===== config.mk =====
export PLATFORM = asap7
export DESIGN_NAME = kernel_launch_scheduler
export DESIGN_NICKNAME = d
export VERILOG_FILES = /design/src/rtl/kernel_launch_scheduler.sv
export SDC_FILE = /design/constraint.sdc
export NUM_CORES = 1
export LEC_CHECK = 0
export ABC_AREA = 1
export BUFFER_PORTS_ARGS = -buffer_cell BUFx2_ASAP7_75t_R
export CORE_ASPECT_RATIO = 0.6
export CORE_MARGIN = 1
export CORE_UTILIZATION = 27
export CORNER = TC
export DETAILED_ROUTE_END_ITERATION = 7
export PLACE_DENSITY = 0.43
export SLEW_MARGIN = 20
export SYNTH_ARGS = -nofsm -noshare
export SYNTH_HDL_FRONTEND = slang
export SYNTH_SLANG_ARGS = --single-unit
export TNS_END_PERCENT = 100

===== constraint.sdc =====
# times in ps, capacitances in fF
create_clock -name clk -period 860 [get_ports clk]
set_clock_uncertainty 10 [all_clocks]
set_input_delay 43 -clock clk [delete_from_list [all_inputs] [get_ports clk]]
set_output_delay 43 -clock clk [all_outputs]
set_load 2 [all_outputs]

===== src/rtl/kernel_launch_scheduler.sv =====
// kernel_launch_scheduler
//   Queues kernel launch descriptors in a small FIFO and runs the kernels strictly in order.
//   For the running kernel, blocks are handed out one per cycle to the lowest-index free
//   compute core. kernel_done pulses once all blocks of a kernel have completed.
// Ports
//   clk, reset                 clock, synchronous active-high reset
//   launch_*_i / launch_ready_o  host descriptor handshake (valid/ready)
//   active_*_o                 configuration of the running kernel, shared by all cores
//   core_reset_o               1-cycle pulse on the dispatch cycle of core i
//   core_start_o               high while core i owns a block
//   core_block_id_o            block id for core i in slice [i*DATA_WIDTH +: DATA_WIDTH]
//   core_done_i                core i finished its block (ignored unless core_start_o[i])
//   kernel_done_o              1-cycle pulse per finished kernel
//   busy_o                     a kernel is loading or dispatching
//   queue_count_o              descriptors waiting in the FIFO
module kernel_launch_scheduler #(
    parameter int unsigned NUM_CORES   = 4,
    parameter int unsigned QUEUE_DEPTH = 4,
    parameter int unsigned DATA_WIDTH  = 32
) (
    input  logic                            clk,
    input  logic                            reset,
    input  logic                            launch_valid_i,
    output logic                            launch_ready_o,
    input  logic [DATA_WIDTH-1:0]           launch_base_instr_i,
    input  logic [DATA_WIDTH-1:0]           launch_base_data_i,
    input  logic [DATA_WIDTH-1:0]           launch_num_blocks_i,
    input  logic [DATA_WIDTH-1:0]           launch_warps_per_blk_i,
    output logic [DATA_WIDTH-1:0]           active_base_instr_o,
    output logic [DATA_WIDTH-1:0]           active_base_data_o,
    output logic [DATA_WIDTH-1:0]           active_warps_per_blk_o,
    output logic [NUM_CORES-1:0]            core_reset_o,
    output logic [NUM_CORES-1:0]            core_start_o,
    output logic [NUM_CORES*DATA_WIDTH-1:0] core_block_id_o,
    input  logic [NUM_CORES-1:0]            core_done_i,
    output logic                            kernel_done_o,
    output logic                            busy_o,
    output logic [$clog2(QUEUE_DEPTH):0]    queue_count_o
);

    localparam int unsigned PtrW = $clog2(QUEUE_DEPTH);
    localparam int unsigned CntW = PtrW + 1;

    typedef logic [DATA_WIDTH-1:0] word_t;

    typedef struct packed {
        word_t base_instr;
        word_t base_data;
        word_t num_blocks;
        word_t warps_per_blk;
    } desc_t;

    typedef enum logic [1:0] {StIdle, StLoad, StDispatch} state_e;

    state_e                state_q, state_d;
    desc_t                 fifo_q [QUEUE_DEPTH];
    logic [PtrW-1:0]       wr_ptr_q, rd_ptr_q;
    logic [CntW-1:0]       count_q;
    desc_t                 active_q;
    word_t                 dispatched_q, dispatched_d;
    word_t                 done_q, done_d;
    logic [NUM_CORES-1:0]  core_start_q, core_start_d;
    word_t                 block_id_q [NUM_CORES];

    logic                  push, pop, disp;
    logic [NUM_CORES-1:0]  done_hit, free, first_free, disp_oh;
    word_t                 done_inc, done_sum;

    always_comb begin
        launch_ready_o = (count_q < CntW'(QUEUE_DEPTH));
        push           = launch_valid_i && launch_ready_o;

        // Completions only count for cores that actually own a block.
        done_hit = core_done_i & core_start_q;
        done_inc = '0;
        for (int i = 0; i < NUM_CORES; i++) begin
            done_inc = done_inc + word_t'(done_hit[i]);
        end
        done_sum = done_q + done_inc;

        // A core completing this cycle is still marked busy, so it is reusable next cycle.
        free       = ~core_start_q;
        first_free = free & (~free + NUM_CORES'(1));

        state_d       = state_q;
        pop           = 1'b0;
        disp          = 1'b0;
        kernel_done_o = 1'b0;
        dispatched_d  = dispatched_q;
        done_d        = done_q;

        unique case (state_q)
            StIdle: begin
                if (count_q != '0) begin
                    pop     = 1'b1;
                    state_d = StLoad;
                end
            end
            StLoad: begin
                dispatched_d = '0;
                done_d       = '0;
                if (active_q.num_blocks == '0) begin
                    kernel_done_o = 1'b1;
                    state_d       = StIdle;
                end else begin
                    state_d = StDispatch;
                end
            end
            StDispatch: begin
                done_d = done_sum;
                if ((dispatched_q < active_q.num_blocks) && (free != '0)) begin
                    disp         = 1'b1;
                    dispatched_d = dispatched_q + word_t'(1);
                end
                if (done_sum == active_q.num_blocks) begin
                    kernel_done_o = 1'b1;
                    // Chain straight into the next queued kernel without an idle cycle.
                    if (count_q != '0) begin
                        pop     = 1'b1;
                        state_d = StLoad;
                    end else begin
                        state_d = StIdle;
                    end
                end
            end
            default: state_d = StIdle;
        endcase

        disp_oh      = disp ? first_free : '0;
        core_start_d = (core_start_q & ~done_hit) | disp_oh;

        core_reset_o    = disp_oh;
        core_start_o    = core_start_q;
        core_block_id_o = '0;
        for (int i = 0; i < NUM_CORES; i++) begin
            core_block_id_o[i*DATA_WIDTH +: DATA_WIDTH] = disp_oh[i] ? dispatched_q : block_id_q[i];
        end

        active_base_instr_o    = active_q.base_instr;
        active_base_data_o     = active_q.base_data;
        active_warps_per_blk_o = active_q.warps_per_blk;
        busy_o                 = (state_q != StIdle);
        queue_count_o          = count_q;
    end

    // Descriptor storage needs no reset; occupancy is tracked by count_q.
    always_ff @(posedge clk) begin
        if (push) begin
            fifo_q[wr_ptr_q] <= '{base_instr:    launch_base_instr_i,
                                  base_data:     launch_base_data_i,
                                  num_blocks:    launch_num_blocks_i,
                                  warps_per_blk: launch_warps_per_blk_i};
        end
    end

    always_ff @(posedge clk) begin
        if (reset) begin
            state_q      <= StIdle;
            wr_ptr_q     <= '0;
            rd_ptr_q     <= '0;
            count_q      <= '0;
            active_q     <= '0;
            dispatched_q <= '0;
            done_q       <= '0;
            core_start_q <= '0;
            for (int i = 0; i < NUM_CORES; i++) begin
                block_id_q[i] <= '0;
            end
        end else begin
            state_q      <= state_d;
            dispatched_q <= dispatched_d;
            done_q       <= done_d;
            core_start_q <= core_start_d;
            count_q      <= count_q + CntW'(push) - CntW'(pop);
            if (push) begin
                wr_ptr_q <= wr_ptr_q + PtrW'(1);
            end
            if (pop) begin
                active_q <= fifo_q[rd_ptr_q];
                rd_ptr_q <= rd_ptr_q + PtrW'(1);
            end
            for (int i = 0; i < NUM_CORES; i++) begin
                if (disp_oh[i]) begin
                    block_id_q[i] <= dispatched_q;
                end
            end
        end
    end

endmodule


==> impl_metrics.prom, run 1 <==
# TYPE chip_impl_metric gauge
chip_impl_metric{name="grt_util_all_layers",unit="%"} 7.57
chip_impl_metric{name="synthToLayoutAreaGrowth",unit="%"} 13.6
chip_impl_metric{name="reg2reg_setup_slack",unit="ps"} 47
chip_impl_metric{name="wire_length_of_the_first_global_routing_pass",unit="um"} 23100
chip_impl_metric{name="pre_cts_slack",unit="ps"} 60.1
chip_impl_info{name="layout.cells.most_common_list",value="BUFx2_ASAP7_75t_R, DFFHQNx1_ASAP7_75t_R, NAND2x1_ASAP7_75t_R"} 1
chip_impl_metric{name="dp_hpwl",unit="um"} 10400
chip_impl_metric{name="antennaDiodeCount",unit=""} 0
chip_impl_metric{name="power_per_unit_of_standard_cell_area",unit="nW/um2"} 8390
chip_impl_metric{name="p_total",unit="mW"} 5.77
chip_impl_metric{name="ir_worst_vdd",unit="uV"} 2960
chip_impl_info{name="min_path_type",value="input pin to flip-flop"} 1
chip_impl_info{name="critical_path_startpoint_category",value="flip-flop"} 1
chip_impl_metric{name="netlist_instances",unit=""} 5000
chip_impl_metric{name="cts_num_sinks",unit=""} 845
chip_impl_metric{name="finalWirelength",unit="um"} 15800
chip_impl_metric{name="final.period_utilization",unit="%"} 94.5
chip_impl_info{name="clock_tree_from_tritoncts",value="built"} 1
chip_impl_metric{name="ys_seq_elements",unit=""} 845
chip_impl_metric{name="cts_clock_pin_slew_for_the_worst_setup_and_hold_paths",unit="ps"} 17
chip_impl_metric{name="cellLeakagePower",unit="nW"} 625
chip_impl_metric{name="asyncSetResetFlopFracSynth",unit="%"} 0
chip_impl_metric{name="cpPeakStageDelay",unit="ps"} 90
chip_impl_metric{name="final_nets",unit=""} 5738
chip_impl_metric{name="netlist-cell-type-count",unit=""} 37
chip_impl_info{name="top_cell_type_by_total_area_after_synthesis",value="DFFHQNx1_ASAP7_75t_R"} 1
chip_impl_metric{name="critPathArrivalTime",unit="ps"} 883
chip_impl_metric{name="wl_m3",unit="um"} 7000
chip_impl_metric{name="detailedRoute.firstPassIterationCount",unit=""} 4
chip_impl_metric{name="ant_nets",unit=""} 0
chip_impl_metric{name="setup_tns",unit="ps"} 0
chip_impl_metric{name="die_w",unit="um"} 63.1
chip_impl_metric{name="cts.htree.levels",unit=""} 2
chip_impl_info{name="worst-setup-path-type",value="flip-flop to flip-flop"} 1
chip_impl_metric{name="postSynthNetCount",unit=""} 5139
chip_impl_metric{name="io-pin-count",unit=""} 373
chip_impl_metric{name="post_synthesis_xor_xnor_area_fraction",unit="%"} 0.954
chip_impl_metric{name="synth-warning-count",unit=""} 1
chip_impl_metric{name="placer_congestion_estimate",unit=""} 0.547
chip_impl_info{name="rsz0062_at_grt",value="no"} 1
chip_impl_info{name="worstPathCellList",value="INVx1 -> NAND2x1 -> FAx1 -> INVx1 -> FAx1 -> FAx1 -> NOR2x1 -> INVx1 -> NOR2x1 -> NAND2x1 -> NOR2x1 -> NAND2x1 -> NAND2x1 -> XOR2x2 -> NOR2x1 -> NAND2x1 -> NOR2x1 -> NAND3x1 -> AOI21x1 -> BUFx3 -> BUFx6f -> OA21x2 -> OA21x2"} 1
chip_impl_metric{name="fill_cells",unit=""} 10600
chip_impl_metric{name="max_slew.worst_pin.slew",unit="ps"} 245
chip_impl_metric{name="cts_setup_buffers",unit=""} 0
chip_impl_metric{name="report.final.setup_viol",unit=""} 0
chip_impl_metric{name="floorplan.core_area",unit="um2"} 2230
chip_impl_info{name="clock_tree.root_cell",value="BUFx16f_ASAP7_75t_R"} 1
chip_impl_metric{name="average_vias_per_placed_instance",unit=""} 7.01
chip_impl_metric{name="floorplan.initialDensity",unit="%"} 27.2
chip_impl_metric{name="synth_sequential_area_ratio",unit="%"} 40.7
chip_impl_info{name="synth_top_flop_cell",value="DFFHQNx1_ASAP7_75t_R"} 1
chip_impl_metric{name="clk_path_buf_depth",unit=""} 3
chip_impl_metric{name="die_h",unit="um"} 38.7
chip_impl_metric{name="maximum_number_of_pins_on_one_net_before_global_route_repair",unit=""} 111
chip_impl_metric{name="clk_latency",unit="ps"} 97
chip_impl_info{name="layout_commonest_cell",value="BUFx2_ASAP7_75t_R"} 1
chip_impl_metric{name="stdcell_count",unit=""} 6044
chip_impl_metric{name="cts_buffers",unit=""} 47
chip_impl_metric{name="layout-drive-gt1-share",unit="%"} 36.8
chip_impl_metric{name="period_minus_slack",unit="ps"} 813
chip_impl_metric{name="data_required_time_at_the_worst_endpoint",unit="ps"} 930
chip_impl_metric{name="yosys.area_share.simple",unit="%"} 24.4
chip_impl_metric{name="vias",unit=""} 42396
chip_impl_metric{name="drv.max_cap_violation_count",unit=""} 0
chip_impl_metric{name="max_slew_margin",unit="%"} 23.6
chip_impl_metric{name="total_cell_area_at_the_placement_stage",unit="um2"} 619
chip_impl_metric{name="timing.final.ws_setup",unit="ps"} 47.0
chip_impl_metric{name="first_global_vias",unit=""} 38348
chip_impl_info{name="critPathSlowestCell",value="FAx1_ASAP7_75t_R"} 1
chip_impl_metric{name="rows",unit=""} 135
chip_impl_info{name="biggest_area_contributors_in_the_synthesized_netlist",value="DFFHQNx1_ASAP7_75t_R, OA21x2_ASAP7_75t_R, NAND2x1_ASAP7_75t_R"} 1
chip_impl_metric{name="synthesis.area",unit="um2"} 605
chip_impl_metric{name="report.final.slew_viol_count",unit=""} 0
chip_impl_metric{name="wire_length_on_m2",unit="um"} 7630
chip_impl_metric{name="number_of_drc_violations_after_detailed_routing_iteration_0",unit=""} 621
chip_impl_metric{name="drt-wirelength-per-cell",unit="um"} 2.62
chip_impl_metric{name="adder_cell_area_share_of_the_yosys_netlist",unit="%"} 0.178
chip_impl_metric{name="crit_path_max_fanout",unit=""} 48
chip_impl_info{name="run_status",value="finished, final reports clean"} 1
chip_impl_metric{name="post-synth-top-area-fraction",unit="%"} 40.7
chip_impl_metric{name="report.final.hold_viol_count",unit=""} 0
chip_impl_metric{name="clock.fmax",unit="GHz"} 1.23
chip_impl_info{name="synth_comb_area_leader",value="compound AO/OA/AOI/OAI gates"} 1
chip_impl_metric{name="remaining_drc_errors",unit=""} 0
chip_impl_metric{name="finish.instance_area",unit="um2"} 687
chip_impl_metric{name="synth_compound_gate_area_share",unit="%"} 24.8
chip_impl_metric{name="numPortBuffers",unit=""} 372
chip_impl_metric{name="cts.repair.resized",unit=""} 0
chip_impl_metric{name="floorplan.die_area",unit="um2"} 2440
chip_impl_metric{name="dp_cells",unit=""} 5410
chip_impl_metric{name="m4RoutedLength",unit="um"} 778
chip_impl_info{name="worstSetupEndpointType",value="flip-flop"} 1
chip_impl_metric{name="overflow_after_grt",unit=""} 0
chip_impl_metric{name="syn-mean-instance-area",unit="um2"} 0.121
## path summary, 6_finish.rpt
check | from | endpoint | depth (start not counted)
setup / recovery | core_start_o[2] | active_base_data_o[0] | 23
hold / removal | reset | block_id_q[2][20] | 2
setup reg to reg | core_start_o[2] | active_base_data_o[0] | 23
hold reg to reg | dispatched_q[16] | dispatched_q[16] | 1
## through the flow
| stage | hold slack [ps] | utilization [%] |
|---|---|---|
| floorplan | 43.8 | - |
| global placement | 50.1 | 27.8 |
| detailed placement | 51.0 | 27.8 |
| CTS | 0.0474 | 30.8 |
| global route | 6.01 | 30.9 |
| finish | 15.9 | 30.9 |
## power breakdown
part	total, mW	internal (mW)	switching [mW]
Sequential	2.22	1.95	0.269
Combinational	2.45	1.28	1.17
Clock	1.10	0.656	0.440
Total	5.77	3.89	1.88
## synth_stat cells (5+ instances only)
cell and n:
INVx2_ASAP7_75t_R 6, AO21x1_ASAP7_75t_R 679, BUFx3_ASAP7_75t_R 13, AOI21x1_ASAP7_75t_R 82, AND5x1_ASAP7_75t_R 5, XOR2x2_ASAP7_75t_R 31, BUFx2_ASAP7_75t_R 414, XNOR2x2_ASAP7_75t_R 5
OAI21x1_ASAP7_75t_R 35, OR3x1_ASAP7_75t_R 57, OA21x2_ASAP7_75t_R 671, AO22x1_ASAP7_75t_R 17, NOR2x1_ASAP7_75t_R 475, DFFHQNx1_ASAP7_75t_R 845, NAND3x1_ASAP7_75t_R 27, AO32x1_ASAP7_75t_R 18
NAND2x1_ASAP7_75t_R 741, AND2x2_ASAP7_75t_R 274, INVx1_ASAP7_75t_R 501, AOI22x1_ASAP7_75t_R 7, NOR3x1_ASAP7_75t_R 13, AOI211x1_ASAP7_75t_R 13, AND3x1_ASAP7_75t_R 28, AND4x1_ASAP7_75t_R 12
## area by class of cell
class,instances,area [um2],area share [%]
clock buffers,78,25.3,3.69
clock inverters,9,1.37,0.199
inverters,507,22.4,3.26
multi-input cells,3218,305,44.4
flip-flops and latches,845,246,35.8
well taps,407,11.9,1.73
repair buffers,980,75.1,10.9
## sequential cells by signal, indices dropped and copies added, names as in the netlist
name and count:
fifo_q 512, wr_ptr_q 2, active_base_data_o 32, state_q 2, block_id_q 128, rd_ptr_q 2, active_q 32, core_start_o 4
done_q 32, active_warps_per_blk_o 32, active_base_instr_o 32, dispatched_q 32, queue_count_o 3
## critical path: cells and delay by family, from the launching register on
| family | cells | cell delay, ps |
|---|---|---|
| buf+inv | 5 | 139 |
| fa+ha+maj | 3 | 186 |
| flops | 1 | 54 |
| xor+xnor | 1 | 29 |
| compound gates | 3 | 96 |
| simple gates | 11 | 239 |
## layer usage
metal / GRT usage, % / vias to the layer above / part of all wire (%)
M6: 0 / 0 / 0
M2: 20.0 / 23532 / 48
M5: 1.18 / 0 / 2.6
M1: - / 17077 / -
M7: 0 / - / 0
M4: 1.57 / 427 / 4.9
M3: 14.2 / 1360 / 44
## kinds of logic after synthesis
kind of cell / count (synthesis)
AND/OR/NAND/NOR: 1645
AO/OA/AOI/OAI: 1531
buffers and inverters: 937
flip-flops: 845
XOR/XNOR: 36
adder cells (fa/ha/maj): 6
## repair_timing
item	in CTS	in global routing
hold buffers	543	0
setup endpoints to repair	0	0
endpoints found under the hold margin	519	0
No activity file was read; power rests on OpenSTA's default activity.
==> inputs of run 2 (changes only) <==
--- a/config.mk
+++ b/config.mk
@@ -13,6 +13,7 @@
 export CORNER = TC
 export DETAILED_ROUTE_END_ITERATION = 7
 export PLACE_DENSITY = 0.43
+export RECOVER_POWER = 100
 export SLEW_MARGIN = 20
 export SYNTH_ARGS = -nofsm -noshare
 export SYNTH_HDL_FRONTEND = slang
==> impl_metrics.prom, run 2 (synthesis gave the netlist of run 1 again) <==
# TYPE chip_impl_metric gauge
chip_impl_metric{name="synthToLayoutAreaGrowth",unit="%"} 13.2
chip_impl_info{name="worst-setup-path-type",value="flip-flop to flip-flop"} 1
chip_impl_info{name="worstSetupEndpointType",value="flip-flop"} 1
chip_impl_info{name="critPathSlowestCell",value="FAx1_ASAP7_75t_R"} 1
chip_impl_metric{name="die_h",unit="um"} 38.7
chip_impl_metric{name="report.final.hold_viol_count",unit=""} 0
chip_impl_metric{name="cts.repair.resized",unit=""} 0
chip_impl_metric{name="register_area",unit="um2"} 246
chip_impl_metric{name="max_slew.worst_pin.slew",unit="ps"} 570
chip_impl_metric{name="max_slew_margin",unit="%"} -78.2
chip_impl_metric{name="overflow_after_grt",unit=""} 0
chip_impl_info{name="source_of_the_worst_register_to_register_timing_path",value="core_start_o[2]"} 1
chip_impl_metric{name="detailedRoute.firstPassIterationCount",unit=""} 4
chip_impl_metric{name="drv.max_cap_violation_count",unit=""} 3
chip_impl_metric{name="report.final.slew_viol_count",unit=""} 348
chip_impl_info{name="critical_path_startpoint_category",value="flip-flop"} 1
chip_impl_metric{name="maximum_number_of_pins_on_one_net_before_global_route_repair",unit=""} 111
chip_impl_metric{name="wire_length_on_m2",unit="um"} 7640
chip_impl_metric{name="grt_util_all_layers",unit="%"} 7.57
chip_impl_metric{name="period_minus_slack",unit="ps"} 819
chip_impl_info{name="clock_tree_from_tritoncts",value="built"} 1
chip_impl_metric{name="floorplan.die_area",unit="um2"} 2440
chip_impl_info{name="critPathLaunch",value="core_start_o[2]"} 1
chip_impl_metric{name="reg2reg_setup_slack",unit="ps"} 41
chip_impl_info{name="max_flop_register",value="fifo_q"} 1
chip_impl_metric{name="floorplan.core_area",unit="um2"} 2230
chip_impl_metric{name="number_of_drc_violations_after_detailed_routing_iteration_0",unit=""} 625
chip_impl_metric{name="finalWirelength",unit="um"} 15800
chip_impl_info{name="cpMostUsedCell",value="NAND2x1_ASAP7_75t_R"} 1
chip_impl_info{name="run_status",value="finished with violations"} 1
chip_impl_metric{name="ir_worst_vdd",unit="uV"} 2960
chip_impl_metric{name="data_required_time_at_the_worst_endpoint",unit="ps"} 930
chip_impl_metric{name="wire_length_of_the_first_global_routing_pass",unit="um"} 23100
chip_impl_metric{name="vias",unit=""} 42489
chip_impl_metric{name="remaining_drc_errors",unit=""} 0
chip_impl_info{name="cpLargestDelayFamily",value="simple AND/OR/NAND/NOR gates"} 1
chip_impl_metric{name="path_length_in_cells_of_the_critical_path",unit=""} 21
chip_impl_metric{name="path_buf_inv",unit=""} 4
chip_impl_info{name="worstPathCellList",value="INVx1 -> NAND2x1 -> FAx1 -> INVx1 -> FAx1 -> OAI21x1 -> NOR2x1 -> NAND2x1 -> NOR2x2 -> NAND3x1 -> NAND2x1 -> XOR2x2 -> NOR2x1 -> NAND2x1 -> NOR2x1 -> NAND3x1 -> AOI21x1 -> BUFx3 -> BUFx6f -> OA21x2 -> OA21x2"} 1
chip_impl_metric{name="m4RoutedLength",unit="um"} 790
chip_impl_info{name="layout.cells.most_common_list",value="BUFx2_ASAP7_75t_R, DFFHQNx1_ASAP7_75t_R, NAND2x1_ASAP7_75t_R"} 1
chip_impl_metric{name="antennaDiodeCount",unit=""} 0
chip_impl_info{name="layout_commonest_cell",value="BUFx2_ASAP7_75t_R"} 1
chip_impl_metric{name="ant_nets",unit=""} 0
chip_impl_info{name="clock_tree.root_cell",value="BUFx16f_ASAP7_75t_R"} 1
chip_impl_metric{name="setup_tns",unit="ps"} 0
chip_impl_metric{name="clk_latency",unit="ps"} 97
chip_impl_info{name="reg2reg_to",value="active_base_data_o[0]"} 1
chip_impl_metric{name="layout-drive-gt1-share",unit="%"} 36.8
chip_impl_metric{name="final_nets",unit=""} 5738
chip_impl_metric{name="cts_clock_pin_slew_for_the_worst_setup_and_hold_paths",unit="ps"} 17
chip_impl_metric{name="crit_path_max_fanout",unit=""} 48
chip_impl_metric{name="io-pin-count",unit=""} 373
chip_impl_metric{name="first_global_vias",unit=""} 38348
chip_impl_metric{name="largest_register_ff_count",unit=""} 512
chip_impl_metric{name="cts.htree.levels",unit=""} 2
chip_impl_metric{name="fill_cells",unit=""} 10617
chip_impl_metric{name="report.final.setup_viol",unit=""} 0
chip_impl_metric{name="cpPeakStageDelay",unit="ps"} 91
chip_impl_info{name="top_registers",value="fifo_q: 512 flops, block_id_q: 128 flops"} 1
chip_impl_metric{name="ff2ff_path_depth",unit=""} 21
chip_impl_metric{name="die_w",unit="um"} 63.1
chip_impl_metric{name="cts_num_sinks",unit=""} 845
chip_impl_metric{name="timing.final.ws_setup",unit="ps"} 41.4
chip_impl_metric{name="average_vias_per_placed_instance",unit=""} 7.03
chip_impl_metric{name="drt-wirelength-per-cell",unit="um"} 2.62
chip_impl_metric{name="cts_buffers",unit=""} 47
chip_impl_info{name="top_layer_used",value="M5"} 1
chip_impl_metric{name="cellLeakagePower",unit="nW"} 618
chip_impl_metric{name="pre_cts_slack",unit="ps"} 60.1
chip_impl_metric{name="clock.fmax",unit="GHz"} 1.22
chip_impl_info{name="min_path_type",value="input pin to flip-flop"} 1
chip_impl_metric{name="numPortBuffers",unit=""} 372
chip_impl_metric{name="floorplan.initialDensity",unit="%"} 27.2
chip_impl_metric{name="clk_path_buf_depth",unit=""} 3
chip_impl_metric{name="wl_m3",unit="um"} 6990
chip_impl_metric{name="cts_hold_buf",unit=""} 543
chip_impl_metric{name="dp_hpwl",unit="um"} 10400
chip_impl_info{name="rsz0062_at_grt",value="no"} 1
chip_impl_info{name="critPathCapture",value="active_base_data_o[0]"} 1
chip_impl_metric{name="critPathArrivalTime",unit="ps"} 889
chip_impl_metric{name="rows",unit=""} 135
chip_impl_metric{name="multi_input_comb_area",unit="um2"} 305
chip_impl_info{name="violations",value="max-capacitance violations, max-slew violations"} 1
chip_impl_metric{name="power_per_unit_of_standard_cell_area",unit="nW/um2"} 8410
chip_impl_metric{name="final.period_utilization",unit="%"} 95.2
chip_impl_metric{name="placer_congestion_estimate",unit=""} 0.547
chip_impl_metric{name="cts_setup_buffers",unit=""} 0
[run 2: cell count changes in the layout (fill, tap and decap cells not counted)]
cell	previous run	this run
BUFx10_ASAP7_75t_R	5	4
BUFx2_ASAP7_75t_R	927	961
BUFx24_ASAP7_75t_R	52	50
BUFx3_ASAP7_75t_R	40	21
BUFx6f_ASAP7_75t_R	20	8
INVx1_ASAP7_75t_R	498	499
INVx4_ASAP7_75t_R	3	2
NAND2x1_ASAP7_75t_R	741	743
NAND2x2_ASAP7_75t_R	4	2
NOR2x1_ASAP7_75t_R	475	476
NOR2x2_ASAP7_75t_R	4	3
[run 2: layout make-up]
cell class	instances	share of cell area, %
well taps	407	1.73
flip-flops and latches	845	36.0
multi-input cells	3218	44.5
clock buffers	78	3.70
repair buffers	980	10.7
clock inverters	9	0.200
inverters	507	3.27
[run 2: layer usage]
layer  GRT usage [%]  up-vias
M1                 -    17077
M2              20.0    23630
M3              14.2     1351
M4              1.57      431
M5              1.18        0
M6                 0        0
M7                 0        -
[run 2: power by group]
| part | switching [mW] | internal [mW] |
|---|---|---|
| Clock | 0.440 | 0.656 |
| Combinational | 1.17 | 1.28 |
| Sequential | 0.269 | 1.95 |
| Total | 1.88 | 3.89 |
[run 2: stage by stage]
| stage | std cells | hold slack, ps | power [mW] | instance area [um2] | util [%] |
|---|---|---|---|---|---|
| floorplan | 5000 | 43.8 | 4.31 | 605 | - |
| global placement | 5408 | 50.1 | 4.61 | 619 | 27.8 |
| detailed placement | 5410 | 51.0 | 4.61 | 619 | 27.8 |
| CTS | 6040 | 0.0474 | 5.81 | 686 | 30.8 |
| global route | 6044 | 6.01 | 5.99 | 685 | 30.8 |
| finish | 6044 | 12.4 | 5.76 | 685 | 30.8 |
[run 2: worst min-delay path by stage]
stage                                from           endpoint  depth (start not counted)
2_1_floorplan  launch_warps_per_blk_i[24]      fifo_q[0][24]                          1
3_3_place_gp             dispatched_q[16]   dispatched_q[16]                          1
3_5_place_dp             dispatched_q[16]   dispatched_q[16]                          1
4_1_cts           launch_num_blocks_i[13]      fifo_q[1][45]                          5
5_1_grt           launch_num_blocks_i[21]      fifo_q[1][53]                          5
6_report                            reset  block_id_q[2][20]                          2
==> inputs of run 3 (changes only) <==
==> constraint.sdc (replaced) <==
# times in ps, capacitances in fF
create_clock -name clk -period 1000 [get_ports clk]
set_clock_uncertainty 10 [all_clocks]
set_input_delay 50 -clock clk [delete_from_list [all_inputs] [get_ports clk]]
set_output_delay 50 -clock clk [all_outputs]
set_load 2 [all_outputs]
==> impl_metrics.prom, run 3 (synthesis gave the netlist of run 1 again) <==
# TYPE chip_impl_metric gauge
chip_impl_metric{name="layout-drive-gt1-share",unit="%"} 36.4
chip_impl_metric{name="finish.instance_area",unit="um2"} 683
chip_impl_metric{name="ant_nets",unit=""} 0
chip_impl_metric{name="drv.max_cap_violation_count",unit=""} 2
chip_impl_metric{name="data_required_time_at_the_worst_endpoint",unit="ps"} 1069
chip_impl_metric{name="wire_length_of_the_first_global_routing_pass",unit="um"} 23300
chip_impl_metric{name="setup_tns",unit="ps"} 0
chip_impl_metric{name="final.period_utilization",unit="%"} 85.3
chip_impl_metric{name="power.share.switching",unit="%"} 32.9
chip_impl_metric{name="die_h",unit="um"} 38.7
chip_impl_metric{name="cts_setup_buffers",unit=""} 0
chip_impl_metric{name="report.final.slew_viol_count",unit=""} 528
chip_impl_metric{name="cts_buffers",unit=""} 48
chip_impl_metric{name="numPortBuffers",unit=""} 372
chip_impl_metric{name="final_nets",unit=""} 5703
chip_impl_metric{name="floorplan.initialDensity",unit="%"} 27.2
chip_impl_metric{name="whs_path_depth",unit=""} 4
chip_impl_info{name="layout.cells.most_common_list",value="BUFx2_ASAP7_75t_R, DFFHQNx1_ASAP7_75t_R, NAND2x1_ASAP7_75t_R"} 1
chip_impl_metric{name="dp_hpwl",unit="um"} 10500
chip_impl_info{name="run_status",value="finished with violations"} 1
chip_impl_metric{name="max_slew_margin",unit="%"} -124
chip_impl_metric{name="largest_register_ff_count",unit=""} 512
chip_impl_metric{name="fill_cells",unit=""} 10647
chip_impl_info{name="max_flop_register",value="fifo_q"} 1
chip_impl_metric{name="vias",unit=""} 42542
chip_impl_metric{name="drt-wirelength-per-cell",unit="um"} 2.67
chip_impl_metric{name="wire_length_on_m2",unit="um"} 7710
chip_impl_metric{name="die_w",unit="um"} 63.1
chip_impl_info{name="worst-setup-path-type",value="flip-flop to flip-flop"} 1
chip_impl_info{name="source_of_the_worst_register_to_register_timing_path",value="core_start_o[2]"} 1
chip_impl_metric{name="io-pin-count",unit=""} 373
chip_impl_metric{name="clk_path_buf_depth",unit=""} 3
chip_impl_metric{name="ff2ff_path_depth",unit=""} 22
chip_impl_info{name="rsz0062_at_grt",value="no"} 1
chip_impl_info{name="clock_tree_from_tritoncts",value="built"} 1
chip_impl_metric{name="overflow_after_grt",unit=""} 0
chip_impl_metric{name="cts_num_sinks",unit=""} 845
chip_impl_metric{name="max_slew.worst_pin.slew",unit="ps"} 718
chip_impl_info{name="top_registers",value="fifo_q: 512 flops, block_id_q: 128 flops"} 1
chip_impl_metric{name="average_vias_per_placed_instance",unit=""} 7.08
chip_impl_metric{name="cts_clock_pin_slew_for_the_worst_setup_and_hold_paths",unit="ps"} 17
chip_impl_metric{name="floorplan.die_area",unit="um2"} 2440
chip_impl_info{name="layout_commonest_cell",value="BUFx2_ASAP7_75t_R"} 1
chip_impl_metric{name="detailedRoute.firstPassIterationCount",unit=""} 4
chip_impl_metric{name="grt_util_all_layers",unit="%"} 7.65
chip_impl_metric{name="clk_latency",unit="ps"} 99
chip_impl_metric{name="first_global_vias",unit=""} 37949
chip_impl_metric{name="power_per_unit_of_standard_cell_area",unit="nW/um2"} 7220
chip_impl_info{name="reg2reg_to",value="active_base_data_o[18]"} 1
chip_impl_metric{name="critPathArrivalTime",unit="ps"} 922
chip_impl_metric{name="placer_congestion_estimate",unit=""} 0.550
chip_impl_metric{name="power_frac_clock",unit="%"} 18.3
chip_impl_metric{name="ir_worst_vdd",unit="uV"} 2080
chip_impl_metric{name="final_util",unit="%"} 30.7
chip_impl_metric{name="clock.fmax",unit="GHz"} 1.17
chip_impl_metric{name="cellLeakagePower",unit="nW"} 616
chip_impl_info{name="min_path_type",value="input pin to flip-flop"} 1
chip_impl_metric{name="p_seq_share",unit="%"} 38.6
chip_impl_metric{name="netSwitchingPower",unit="mW"} 1.62
chip_impl_metric{name="maximum_number_of_pins_on_one_net_before_global_route_repair",unit=""} 134
chip_impl_metric{name="cts.repair.resized",unit=""} 0
chip_impl_info{name="holdPathEnd",value="state_q[1]"} 1
chip_impl_metric{name="number_of_drc_violations_after_detailed_routing_iteration_0",unit=""} 675
chip_impl_metric{name="crit_path_max_fanout",unit=""} 41
chip_impl_info{name="violations",value="max-capacitance violations, max-slew violations"} 1
chip_impl_metric{name="reg2reg_setup_slack",unit="ps"} 147
chip_impl_metric{name="rows",unit=""} 135
chip_impl_metric{name="comb_power_share",unit="%"} 43.0
chip_impl_metric{name="cts_hold_buf",unit=""} 511
chip_impl_info{name="critical_path_startpoint_category",value="flip-flop"} 1
chip_impl_metric{name="p_int",unit="mW"} 3.31
chip_impl_metric{name="cts.htree.levels",unit=""} 2
chip_impl_metric{name="report.final.hold_viol_count",unit=""} 0
chip_impl_metric{name="wl_m3",unit="um"} 6980
chip_impl_info{name="clock_tree.root_cell",value="BUFx16f_ASAP7_75t_R"} 1
chip_impl_info{name="worstSetupEndpointType",value="flip-flop"} 1
chip_impl_metric{name="finalWirelength",unit="um"} 16000
chip_impl_metric{name="antennaDiodeCount",unit=""} 0
chip_impl_metric{name="period_minus_slack",unit="ps"} 853
chip_impl_metric{name="remaining_drc_errors",unit=""} 0
chip_impl_metric{name="m4RoutedLength",unit="um"} 900
chip_impl_metric{name="total_cell_area_at_the_placement_stage",unit="um2"} 619
chip_impl_metric{name="floorplan.core_area",unit="um2"} 2230
chip_impl_metric{name="synthToLayoutAreaGrowth",unit="%"} 12.8
chip_impl_metric{name="p_total",unit="mW"} 4.93
chip_impl_metric{name="report.final.setup_viol",unit=""} 0
chip_impl_info{name="min-delay-start",value="reset"} 1
-- run 3: cell types whose count changed in the layout (fill, tap and decap cells not counted), sizes merged --
| cell | previous run | this run |
|---|---|---|
| INV | 514 | 513 |
| BUF | 1058 | 1018 |
| CKINVDC | 2 | 5 |
-- run 3: worst max-delay path by stage --
stage | startpoint | to | slack (ps)
finish | core_start_o[2] | active_base_data_o[18] | 147
global route | core_start_o[2] | active_base_data_o[0] | 101
CTS | core_start_o[2] | active_base_data_o[14] | 192
detailed placement | core_start_o[2] | active_base_data_o[14] | 193
global placement | core_start_o[0] | active_base_data_o[4] | 192
floorplan | core_start_o[0] | queue_count_o[2] | 260
-- run 3: final cells by class --
class | instances | area (um2) | share of cell area, %
flip-flops and latches | 845 | 246 | 36.1
multi-input cells | 3218 | 305 | 44.7
clock buffers | 74 | 23.4 | 3.43
inverters | 507 | 22.4 | 3.27
well taps | 407 | 11.9 | 1.74
clock inverters | 11 | 2.38 | 0.348
repair buffers | 944 | 71.5 | 10.5
-- run 3: routing by layer --
| layer | GRT usage, % | part of all wire, % | vias to the layer above |
|---|---|---|---|
| M3 | 14.0 | 44 | 1461 |
| M1 | - | - | 17004 |
| M2 | 20.4 | 48 | 23633 |
| M7 | 0 | 0 | - |
| M5 | 1.27 | 2.7 | 0 |
| M6 | 0 | 0 | 0 |
| M4 | 1.71 | 5.6 | 444 |
-- run 3: critical path: stages, from the launching register on --
cell,delay [ps]
DFFHQNx1_ASAP7_75t_R,54
INVx1_ASAP7_75t_R,26
NAND2x1_ASAP7_75t_R,19
FAx1_ASAP7_75t_R,81
INVx1_ASAP7_75t_R,22
FAx1_ASAP7_75t_R,40
FAx1_ASAP7_75t_R,47
NOR2x1_ASAP7_75t_R,28
INVx1_ASAP7_75t_R,16
NOR2x1_ASAP7_75t_R,20
NAND2x1_ASAP7_75t_R,43
NOR2x1_ASAP7_75t_R,26
NAND2x1_ASAP7_75t_R,27
NAND2x1_ASAP7_75t_R,15
XOR2x2_ASAP7_75t_R,35
NOR2x1_ASAP7_75t_R,12
NAND2x1_ASAP7_75t_R,13
NOR2x1_ASAP7_75t_R,17
NAND3x1_ASAP7_75t_R,21
AOI21x1_ASAP7_75t_R,32
INVx2_ASAP7_75t_R,84
BUFx6f_ASAP7_75t_R,55
OA21x2_ASAP7_75t_R,41
-- run 3: stage by stage --
step | setup slack (ps) | instances | hold slack (ps)
2_1_floorplan | 260 | 5000 | 46.6
3_3_place_gp | 192 | 5399 | 50.4
3_5_place_dp | 193 | 5399 | 50.2
4_1_cts | 192 | 5995 | 0.0215
5_1_grt | 101 | 6006 | 6.33
6_report | 147 | 6006 | 17.4
-- run 3: power by group through the flow --
| stage | logic (mW) | registers [mW] | clock network, mW |
|---|---|---|---|
| 2_1_floorplan | 1.81 | 1.90 | 0 |
| 3_3_place_gp | 2.02 | 1.95 | 0 |
| 3_5_place_dp | 2.02 | 1.95 | 0 |
| 4_1_cts | 2.13 | 1.91 | 0.923 |
| 5_1_grt | 2.25 | 1.93 | 0.953 |
| 6_report | 2.12 | 1.91 | 0.904 |
